### src/rtl/fifo_reader.sv
// fifo_reader: issues burst reads against a FIFO read port with a one-cycle
// response latency, buffers returned words in a 3-entry skid buffer and
// presents them as a valid/ready stream with a last marker and a done pulse.
module fifo_reader #(
    parameter  int DATA_WIDTH = 8,
    parameter  int BURST_MAX  = 16,
    localparam int CNT_W      = $clog2(BURST_MAX + 1)
) (
    input  logic                  clk,
    input  logic                  reset,
    output logic                  rd_en,
    input  logic [DATA_WIDTH-1:0] rd_data,
    input  logic                  rd_val,
    input  logic                  start,
    input  logic [CNT_W-1:0]      burst_len,
    output logic                  busy,
    output logic                  done,
    output logic                  out_valid,
    output logic [DATA_WIDTH-1:0] out_data,
    output logic                  out_last,
    input  logic                  out_ready
);

    typedef enum logic [1:0] {IDLE, RUN, DRAIN} state_t;

    state_t                state, state_nxt;
    logic [CNT_W-1:0]      len;
    logic [CNT_W-1:0]      rcv_cnt, dlv_cnt;
    logic [CNT_W-1:0]      rcv_nxt, dlv_nxt;
    logic [1:0]            occ, wr_ptr, rd_ptr;
    logic                  pend;
    logic                  done_r, done_nxt;
    logic                  push, pop;
    logic [CNT_W:0]        rcv_sum;
    logic [2:0]            occ_sum;
    logic [DATA_WIDTH-1:0] mem [3];

    // A response only counts when a request was actually outstanding.
    assign push    = pend & rd_val;
    assign pop     = out_valid & out_ready;
    assign rcv_nxt = rcv_cnt + {{(CNT_W-1){1'b0}}, push};
    assign dlv_nxt = dlv_cnt + {{(CNT_W-1){1'b0}}, pop};

    // In-flight request is reserved both against the burst length and the
    // buffer space, so a returning word always has a slot. Registers only.
    assign rcv_sum = {1'b0, rcv_cnt} + {{CNT_W{1'b0}}, pend};
    assign occ_sum = {1'b0, occ} + {2'b00, pend};
    assign rd_en   = (state == RUN) && (rcv_sum < {1'b0, len}) && (occ_sum < 3'd3);

    // Data entries are not reset; the output mux forces zero when empty.
    assign out_valid = (occ != 2'd0);
    assign out_data  = out_valid ? mem[rd_ptr] : '0;
    assign out_last  = out_valid && (dlv_cnt == len - CNT_W'(1));
    assign busy      = (state != IDLE);
    assign done      = done_r;

    // Next-state and completion pulse decode.
    always_comb begin
        state_nxt = state;
        done_nxt  = 1'b0;
        case (state)
            IDLE: begin
                if (start) begin
                    if (burst_len != '0) state_nxt = RUN;
                    else                 done_nxt  = 1'b1;
                end
            end
            RUN: begin
                if (rcv_nxt == len) begin
                    if (dlv_nxt == len) begin
                        state_nxt = IDLE;
                        done_nxt  = 1'b1;
                    end else begin
                        state_nxt = DRAIN;
                    end
                end
            end
            DRAIN: begin
                if (pop && (dlv_nxt == len)) begin
                    state_nxt = IDLE;
                    done_nxt  = 1'b1;
                end
            end
            default: state_nxt = IDLE;
        endcase
    end

    // State register and registered done pulse.
    always_ff @(posedge clk or negedge reset) begin
        if (!reset) begin
            state  <= IDLE;
            done_r <= 1'b0;
        end else begin
            state  <= state_nxt;
            done_r <= done_nxt;
        end
    end

    // Burst counters, request tracking and skid-buffer occupancy/pointers.
    always_ff @(posedge clk or negedge reset) begin
        if (!reset) begin
            len     <= '0;
            rcv_cnt <= '0;
            dlv_cnt <= '0;
            pend    <= 1'b0;
            occ     <= 2'd0;
            wr_ptr  <= 2'd0;
            rd_ptr  <= 2'd0;
        end else begin
            if (state == IDLE) begin
                if (start && (burst_len != '0)) begin
                    len     <= burst_len;
                    rcv_cnt <= '0;
                    dlv_cnt <= '0;
                end
            end else begin
                rcv_cnt <= rcv_nxt;
                dlv_cnt <= dlv_nxt;
            end
            pend <= rd_en;
            case ({push, pop})
                2'b10:   occ <= occ + 2'd1;
                2'b01:   occ <= occ - 2'd1;
                default: occ <= occ;
            endcase
            if (push) wr_ptr <= (wr_ptr == 2'd2) ? 2'd0 : wr_ptr + 2'd1;
            if (pop)  rd_ptr <= (rd_ptr == 2'd2) ? 2'd0 : rd_ptr + 2'd1;
        end
    end

    // Skid-buffer storage; written on every accepted response.
    always_ff @(posedge clk) begin
        if (push) mem[wr_ptr] <= rd_data;
    end

endmodule

### config.mk
export PLATFORM = ihp-sg13g2
export DESIGN_NAME = fifo_reader
export DESIGN_NICKNAME = d
export VERILOG_FILES = /design/src/rtl/fifo_reader.sv
export SDC_FILE = /design/constraint.sdc
export NUM_CORES = 1
export LEC_CHECK = 0
export BUFFER_PORTS_ARGS = -buffer_cell sg13g2_buf_2
export CAP_MARGIN = 10
export CORE_MARGIN = 20
export CORE_UTILIZATION = 50
export DETAILED_ROUTE_END_ITERATION = 7
export GPL_ROUTABILITY_DRIVEN = 1
export GPL_TIMING_DRIVEN = 1
export HOLD_SLACK_MARGIN = 0.12
export PLACE_DENSITY = 0.74
export SKIP_CTS_REPAIR_TIMING = 1
export SLEW_MARGIN = 25
export SYNTH_ARGS = -nofsm -noshare
export SYNTH_HDL_FRONTEND = slang
export SYNTH_SLANG_ARGS = --single-unit
### constraint.sdc
create_clock -name clk -period 1.5 [get_ports clk]
set_clock_uncertainty 0.1 [all_clocks]
set_input_delay 0.15 -clock clk [delete_from_list [all_inputs] [get_ports clk]]
set_output_delay 0.15 -clock clk [all_outputs]
set_load 0.005 [all_outputs]
==> impl_metrics.env, run 1 <==
export IMPL_synth_seq_cells=49
export IMPL_clockRootBuffer="buf_4"
export IMPL_num_vias=2539
export IMPL_timing_final_crit_share_pct=97.0
export IMPL_drc=0
export IMPL_pin_count=31
export IMPL_dr_pass1_iters=4
export IMPL_cp_required_ns=1.53
export IMPL_hp_class="in -> reg"
export IMPL_timing_rr_end="state[1]"
export IMPL_synth_area_um2=5200
export IMPL_irDropWorstVdd_uv=9460
export IMPL_ys_seq_area_share_pct=46.2
export IMPL_power_frac_seq_pct=50.9
export IMPL_synthCells=310
export IMPL_hold_violations=0
export IMPL_cts_made_buffers=9
export IMPL_vias_per_cell=5.99
export IMPL_relSlewSlack_pct=86.7
export IMPL_crit_buf_inv=3
export IMPL_worst_path_most_repeated_cell="o21ai_1"
export IMPL_numClockSinks=49
export IMPL_syn_avg_cell_area_um2=16.8
export IMPL_place_congestion=0.495
export IMPL_grt_overflow_total=0
export IMPL_die_h_um=142
export IMPL_critPathCaptureType="flip-flop"
export IMPL_cts_tree="done"
export IMPL_power_leakage_nw=266
export IMPL_io_buffer_count=30
export IMPL_p_sw_share_pct=29.8
export IMPL_worstHoldPathCells=4
export IMPL_fp_dieW_um=142
export IMPL_start_kind="input pin"
export IMPL_r2r_start="occ[0]"
export IMPL_grt_pass1_wl_mm=14.2
export IMPL_ys_types=34
export IMPL_post_dp_cell_area_um2=5660
export IMPL_coreArea_um2=10000
export IMPL_power_internal_mw=3.90
export IMPL_cp_slowest_cell="dlygate4sd3_1"
export IMPL_max_freq_mhz=687
export IMPL_place_ws_ns=0.102
export IMPL_path_delay_family="buffers and inverters"
export IMPL_totalWireLength_mm=9.73
export IMPL_dp_hpwl_mm=6.85
export IMPL_fin_ws_ns=0.0444
export IMPL_final_util_pct=63.3
export IMPL_whs_endpoint="rcv_cnt[1]"
export IMPL_hold_start="rd_val"
export IMPL_drv_fanout=0
export IMPL_row_count=26
export IMPL_power_frac_clock_pct=9.7
export IMPL_fin_crit_ns=1.46
export IMPL_grt_pass1_vias=2382
export IMPL_track_usage_pct=6.34
export IMPL_regToRegSetupSlack_ns=0.09
export IMPL_ff_latch_area_um2=2410
export IMPL_start_util_pct=52.0
export IMPL_p_sw_mw=1.66
export IMPL_r2r_cells=7
export IMPL_cts_max_level=3
export IMPL_wl_per_cell_um=23.0
export IMPL_finalNetCount=437
export IMPL_fin_area_um2=6330
export IMPL_multi_input_area_um2=2560
export IMPL_worst_slew_pin_slew_ns=0.335
export IMPL_drtIter0Drc=164
export IMPL_drive_above_1_share_pct=17.2
export IMPL_p_comb_share_pct=39.4
export IMPL_pwr_density_cell_nw_per_um2=877
export IMPL_ant_nets=0
export IMPL_clkSlewWorstSetupHoldPaths_ns=0.05
export IMPL_clk_latency_ns=0.24
export IMPL_die_area_um2=20100
export IMPL_ys_warn_count=1
export IMPL_syn_to_final_growth_pct=21.9
export IMPL_critical_path_class="in -> reg"
export IMPL_worst_ep_arrival_time_ns=1.48
export IMPL_final_setup_viol_count=0
export IMPL_grt_antenna_before_repair=0
export IMPL_max_stage_delay_ns=0.34
export IMPL_cts_buffer_depth=2
export IMPL_status="complete, no violations"
export IMPL_grt_max_degree=9
export IMPL_maxCapViolCount=0
export IMPL_crit_path_cell_trace="dlygate4sd3_1 -> buf_2 -> o21ai_1 -> buf_1 -> nor3_2 -> o21ai_1 -> a221oi_1 -> nor2b_1 -> a21o_1"
export IMPL_cp_max_fo=7
export IMPL_fillers=525
export IMPL_diodes=0
export IMPL_tap_cells=0
export IMPL_maxSlewViolCount=0
==> area by class of cell <==
class                   instances  area share [%]
multi-input cells             229            40.4
flip-flops and latches         49            38.1
repair buffers                 93            15.0
clock inverters                 7           0.602
clock buffers                   9            2.06
inverters                      13            1.12
tie cells                      24            2.75
==> metrics by stage <==
step	power, mW	TNS (ns)	hold WS [ns]	cells
floorplan	4.25	0	0.147	333
global placement	4.73	0	0.209	375
detailed placement	4.79	0	0.210	375
CTS	5.34	-0.140	-0.00932	391
global route	5.88	-0.0840	0.126	424
finish	5.56	0	0.122	424
==> Yosys cell counts, drive strengths merged <==
cell / number / area, um2
a21oi: 30 / 278
and4: 2 / 30.8
buf: 18 / 196
tiehi: 1 / 7.26
xor2: 7 / 102
xnor2: 7 / 102
a221oi: 4 / 58.1
and2: 3 / 27.2
o21ai: 18 / 163
nand2: 18 / 131
mux2: 32 / 581
a22oi: 4 / 43.4
nor2: 27 / 196
inv: 13 / 70.8
nand2b: 14 / 127
nand3: 13 / 118
nand4: 1 / 10.9
or4: 1 / 14.5
or2: 3 / 27.2
a21o: 9 / 114
nor4: 4 / 54.4
nor2b: 11 / 103
nor3: 15 / 165
dfrbpq: 49 / 2400
nand3b: 3 / 38.1
and3: 3 / 38.1
==> layout by cell type, fill, tap and decap left out, types with 6 or more instances in the layout <==
cell	n
nand3_1	13
buf_1	35
inv_1	20
a21o_1	9
dfrbpq_2	7
nor2_1	26
dlygate4sd3_1	17
nand2_1	18
nor2b_1	9
a21oi_1	27
dfrbpq_1	42
nand2b_1	14
buf_4	12
buf_2	36
xnor2_1	7
nor3_2	6
o21ai_1	18
tiehi	24
nor3_1	9
xor2_1	7
mux2_1	32
==> worst reg2reg max path, delay by kind of cell (launching register included) <==
family	cells	stage delay [ns]
flops	1	0.23
xor+xnor	1	0.10
buf+inv	1	0.20
compound gates	3	0.45
simple gates	2	0.24
==> worst max-delay path by stage <==
| stage | cells past startpoint | startpoint | endpoint | slack (ns) |
|---|---|---|---|---|
| after floorplan | 7 | occ[0] | state[1] | 0.27 |
| after global routing | 7 | rcv_cnt[1] | rd_en | -0.04 |
| after detailed placement | 7 | occ[0] | state[1] | 0.10 |
| after CTS | 8 | rcv_cnt[1] | rd_en | -0.08 |
| after global placement | 7 | occ[0] | state[1] | 0.15 |
| final | 9 | out_ready | state[1] | 0.04 |
==> logic make-up after synthesis <==
group           synth area share, %
xor+xnor                       3.91
compound gates                 12.6
buf+inv                        5.13
mux                            11.2
simple gates                   20.8
other cells                   0.140
flops                          46.2
==> power groups by stage <==
stage	clock (mW)	combinational [mW]	sequential (mW)
CTS	0.552	1.97	2.81
finish	0.536	2.19	2.83
floorplan	0	1.54	2.71
global route	0.604	2.40	2.87
detailed placement	0	1.95	2.84
global placement	0	1.91	2.81
==> registers in the layout, summed over array words and instances (netlist names) <==
register / flops
wr_ptr: 2
occ: 2
mem: 24
rcv_cnt: 5
pend: 1
dlv_cnt: 5
rd_ptr: 2
state: 2
len: 5
done: 1
==> metal layers <==
| metal | GRT usage [%] | routed length, um |
|---|---|---|
| Metal2 | 17.1 | 5390 |
| Metal3 | 9.21 | 3900 |
| Metal4 | 0 | 441 |
| Metal5 | 0 | 0 |
Note: power is estimated with default switching activity, not from simulation.
==> run 2: changes to the inputs <==
Settings changed: CORE_UTILIZATION 50 to 59, PLACE_DENSITY 0.74 to 0.82.
Clock period 1.5 ns to 1.4 ns, I/O delays scaled along.
==> impl_metrics.env, run 2 (same netlist as run 1, synthesis figures left out) <==
export IMPL_fin_crit_ns=1.43
export IMPL_fin_cells=423
export IMPL_violations="setup timing"
export IMPL_hold_violations=0
export IMPL_irDropWorstVdd_uv=6590
export IMPL_ant_nets=0
export IMPL_rsz0062_at_grt="true"
export IMPL_setup_tns_ns=-0.0535
export IMPL_drive_above_1_share_pct=15.8
export IMPL_maxCapViolCount=0
export IMPL_row_count=24
export IMPL_worst_slew_pin_slew_ns=0.229
export IMPL_final_setup_viol_count=2
export IMPL_numClockSinks=49
export IMPL_placed_cells=377
export IMPL_finalHoldWorstSlack_ns=0.142
export IMPL_final_cell_mix="dfrbpq_1 (42), buf_1 (36), buf_2 (35)"
export IMPL_grt_pass1_vias=2377
export IMPL_clockRootBuffer="buf_4"
export IMPL_power_total_mw=5.87
export IMPL_totalWireLength_mm=9.47
export IMPL_finalNetCount=436
export IMPL_grt_max_degree=9
export IMPL_tap_cells=0
export IMPL_fin_area_um2=6310
export IMPL_clkSlewWorstSetupHoldPaths_ns=0.05
export IMPL_drv_fanout=0
export IMPL_dr_pass1_iters=4
export IMPL_max_freq_mhz=698
export IMPL_die_h_um=134
export IMPL_timing_final_crit_share_pct=102
export IMPL_drc=0
export IMPL_io_buffer_count=30
export IMPL_largest_register_ffs=24
export IMPL_clk_latency_ns=0.23
export IMPL_cp_required_ns=1.16
export IMPL_fp_dieW_um=134
export IMPL_final_util_pct=74.3
export IMPL_grt_overflow_total=0
export IMPL_cts_made_buffers=9
export IMPL_relSlewSlack_pct=90.8
export IMPL_grt_use_metal3_pct=10.4
export IMPL_fin_ws_ns=-0.0325
export IMPL_fillers=357
export IMPL_hp_class="in -> reg"
export IMPL_status="complete, but fails checks"
export IMPL_cts_max_level=3
export IMPL_maxSlewViolCount=0
export IMPL_die_area_um2=17900
export IMPL_power_leakage_nw=180
export IMPL_cts_tree="done"
export IMPL_worst_ep_arrival_time_ns=1.19
export IMPL_coreArea_um2=8490
export IMPL_pwr_density_cell_nw_per_um2=930
export IMPL_regMostFlops="mem"
export IMPL_post_dp_cell_area_um2=5680
export IMPL_track_usage_pct=7.11
export IMPL_place_ws_ns=0.0954
export IMPL_drtIter0Drc=135
export IMPL_place_congestion=0.473
export IMPL_grt_busiest_layer="Metal2"
export IMPL_multi_input_area_um2=2550
export IMPL_start_kind="flip-flop"
export IMPL_diodes=0
export IMPL_cts_buffer_depth=2
export IMPL_critPathCaptureType="primary output"
export IMPL_vias_per_cell=5.93
export IMPL_use_metal4_pct=0
export IMPL_grt_antenna_before_repair=0
export IMPL_critical_path_class="reg -> out"
export IMPL_dp_hpwl_mm=7.00
export IMPL_final_common_cell="dfrbpq_1"
export IMPL_metal2_usage_pct=19.2
export IMPL_pin_count=31
export IMPL_num_vias=2510
export IMPL_cp_max_fo=5
export IMPL_syn_to_final_growth_pct=21.3
export IMPL_ff_latch_area_um2=2410
export IMPL_grt_pass1_wl_mm=14.3
export IMPL_start_util_pct=61.2
export IMPL_wl_per_cell_um=22.4
==> run 2: changes by cell type in the layout (fill, tap and decap cells not counted), sizes merged <==
cell,before,now
buf,85,82
dlygate4sd3,17,19
==> run 2: power by group <==
group,switching (mW),internal [mW]
clock network,0.304,0.252
logic,1.13,1.16
registers,0.302,2.72
total,1.73,4.13
==> run 2: cell type report <==
type / count / area share [%]
clock inverters: 7 / 0.604
inverters: 13 / 1.12
multi-input cells: 229 / 40.5
repair buffers: 92 / 14.7
clock buffers: 9 / 2.07
flip-flops and latches: 49 / 38.3
tie cells: 24 / 2.76
==> run 2: path summary, 6_finish.rpt <==
check | endpoint | cells past startpoint | startpoint | slack (ns)
worst max-delay path | out_last | 6 | len[4] | -0.03
worst min-delay path | rcv_cnt[3] | 4 | rd_val | 0.14
worst max register to register | done | 7 | rcv_cnt[1] | 0.04
worst min register to register | mem[0][2] | 1 | mem[0][2] | 0.22
max in group asynchronous | len[1] | 3 | reset | 0.48
min in group asynchronous | rcv_cnt[2] | 2 | reset | 0.42
==> run 2: critical path, stage by stage (launching register included) <==
cell and delay, ns:
dfrbpq_1 0.25, xnor2_1 0.19, nand2_1 0.10, o21ai_1 0.10, a22oi_1 0.12, nor3_1 0.10, buf_2 0.10
==> run 2: metal layers <==
layer | routed length, um | vias to the layer above
Metal1 | - | 1312
Metal2 | 5260 | 1098
Metal3 | 3720 | 100
Metal4 | 493 | 0
Metal5 | 0 | -
==> run 3: changes to the inputs <==
Settings changed: CORE_UTILIZATION 59 to 55, PLACE_DENSITY 0.82 to 0.77.
Clock period 1.4 ns to 1.5 ns, I/O delays scaled along.
==> impl_metrics.env, run 3 (same netlist as run 1, synthesis figures left out) <==
export IMPL_num_vias=2445
export IMPL_tap_cells=0
export IMPL_hold_start="rd_val"
export IMPL_grt_antenna_before_repair=0
export IMPL_regMostFlops="mem"
export IMPL_worst_slew_pin_slew_ns=0.269
export IMPL_ff_latch_area_um2=2410
export IMPL_max_stage_delay_ns=0.36
export IMPL_start_util_pct=56.7
export IMPL_dr_pass1_iters=4
export IMPL_hold_violations=0
export IMPL_cts_buffer_depth=2
export IMPL_grt_pass1_vias=2353
export IMPL_fillers=433
export IMPL_place_ws_ns=0.106
export IMPL_syn_to_final_growth_pct=19.6
export IMPL_start_kind="input pin"
export IMPL_maxCapViolCount=0
export IMPL_critPathLaunch="burst_len[0]"
export IMPL_vias_per_cell=5.86
export IMPL_wl_per_cell_um=22.0
export IMPL_ant_nets=0
export IMPL_clockRootBuffer="buf_4"
export IMPL_use_metal4_pct=0
export IMPL_worst_path_most_repeated_cell="o21ai_1"
export IMPL_die_area_um2=18800
export IMPL_cts_max_level=3
export IMPL_cp_slowest_cell="dlygate4sd3_1"
export IMPL_cts_tree="done"
export IMPL_cp_required_ns=1.51
export IMPL_cp_max_fo=8
export IMPL_fin_ws_ns=0.0835
export IMPL_power_total_mw=5.40
export IMPL_final_cell_mix="dfrbpq_1 (43), buf_2 (36), mux2_1 (32), buf_1 (32), a21oi_1 (29)"
export IMPL_drc=0
export IMPL_grt_pass1_wl_mm=14.0
export IMPL_coreArea_um2=9160
export IMPL_clk_latency_ns=0.23
export IMPL_diodes=0
export IMPL_fin_crit_ns=1.42
export IMPL_totalWireLength_mm=9.16
export IMPL_power_leakage_nw=223
export IMPL_pwr_density_cell_nw_per_um2=868
export IMPL_placed_cells=378
export IMPL_finalNetCount=430
export IMPL_clkSlewWorstSetupHoldPaths_ns=0.05
export IMPL_r2r_start="occ[0]"
export IMPL_grt_use_metal3_pct=10.8
export IMPL_maxSlewViolCount=0
export IMPL_hp_class="in -> reg"
export IMPL_fp_dieW_um=137
export IMPL_place_congestion=0.488
export IMPL_largest_register_ffs=24
export IMPL_drv_fanout=0
export IMPL_irDropWorstVdd_uv=12800
export IMPL_worst_ep_arrival_time_ns=1.42
export IMPL_setup_tns_ns=0
export IMPL_cts_made_buffers=9
export IMPL_finalHoldWorstSlack_ns=0.130
export IMPL_drtIter0Drc=100
export IMPL_track_usage_pct=6.54
export IMPL_grt_max_degree=9
export IMPL_max_freq_mhz=706
export IMPL_relSlewSlack_pct=89.3
export IMPL_fin_cells=417
export IMPL_grt_overflow_total=0
export IMPL_final_common_cell="dfrbpq_1"
export IMPL_status="complete, no violations"
export IMPL_critPathCaptureType="flip-flop"
export IMPL_final_setup_viol_count=0
export IMPL_timing_final_crit_share_pct=94.4
export IMPL_critical_path_class="in -> reg"
export IMPL_multi_input_area_um2=2530
export IMPL_pin_count=31
export IMPL_crit_path_cell_trace="dlygate4sd3_1 -> buf_2 -> nor4_1 -> nand2b_1 -> a21oi_2 -> buf_1 -> o21ai_1 -> o21ai_1"
export IMPL_row_count=25
export IMPL_grt_busiest_layer="Metal2"
export IMPL_dp_hpwl_mm=6.81
export IMPL_numClockSinks=49
export IMPL_metal2_usage_pct=16.0
export IMPL_io_buffer_count=30
export IMPL_die_h_um=137
export IMPL_drive_above_1_share_pct=14.9
## run 3: critical path, delay by kind of cell
| family | cells | cell delay [ns] |
|---|---|---|
| AND/OR/NAND/NOR | 2 | 0.34 |
| buffers and inverters | 3 | 0.58 |
| AO/OA/AOI/OAI | 3 | 0.34 |
## run 3: cell type report
cell class | count | share of cell area [%]
sequential | 49 | 38.8
tie | 24 | 2.80
timing repair buffer | 86 | 13.8
inverter | 13 | 1.14
multi-input combinational | 229 | 40.7
clock inverter | 7 | 0.613
clock buffer | 9 | 2.10
## run 3: final timing paths
| check | to | slack [ns] | cells after the start |
|---|---|---|---|
| setup / recovery | rcv_cnt[3] | 0.08 | 8 |
| hold / removal | rcv_cnt[3] | 0.13 | 4 |
| setup reg to reg | state[1] | 0.09 | 7 |
| hold reg to reg | rcv_cnt[1] | 0.21 | 2 |
| max in group asynchronous | wr_ptr[0] | 0.48 | 4 |
| min in group asynchronous | rcv_cnt[4] | 0.43 | 2 |
## run 3: per-layer routing
metal / wire length, um / share of wire [%]
Metal4: 237 / 2.6
Metal2: 4820 / 53
Metal3: 4100 / 45
Metal5: 0 / 0
## run 3: power breakdown
| group | switching, mW | internal, mW |
|---|---|---|
| combinational | 1.02 | 1.04 |
| sequential | 0.281 | 2.54 |
| clock | 0.288 | 0.235 |
## run 3: through the flow
stage / area [um2] / util [%]
2_1_floorplan: 5360 / -
3_3_place_gp: 5700 / 62.2
3_5_place_dp: 5700 / 62.2
4_1_cts: 5870 / 64.0
5_1_grt: 6210 / 67.8
6_report: 6210 / 67.8
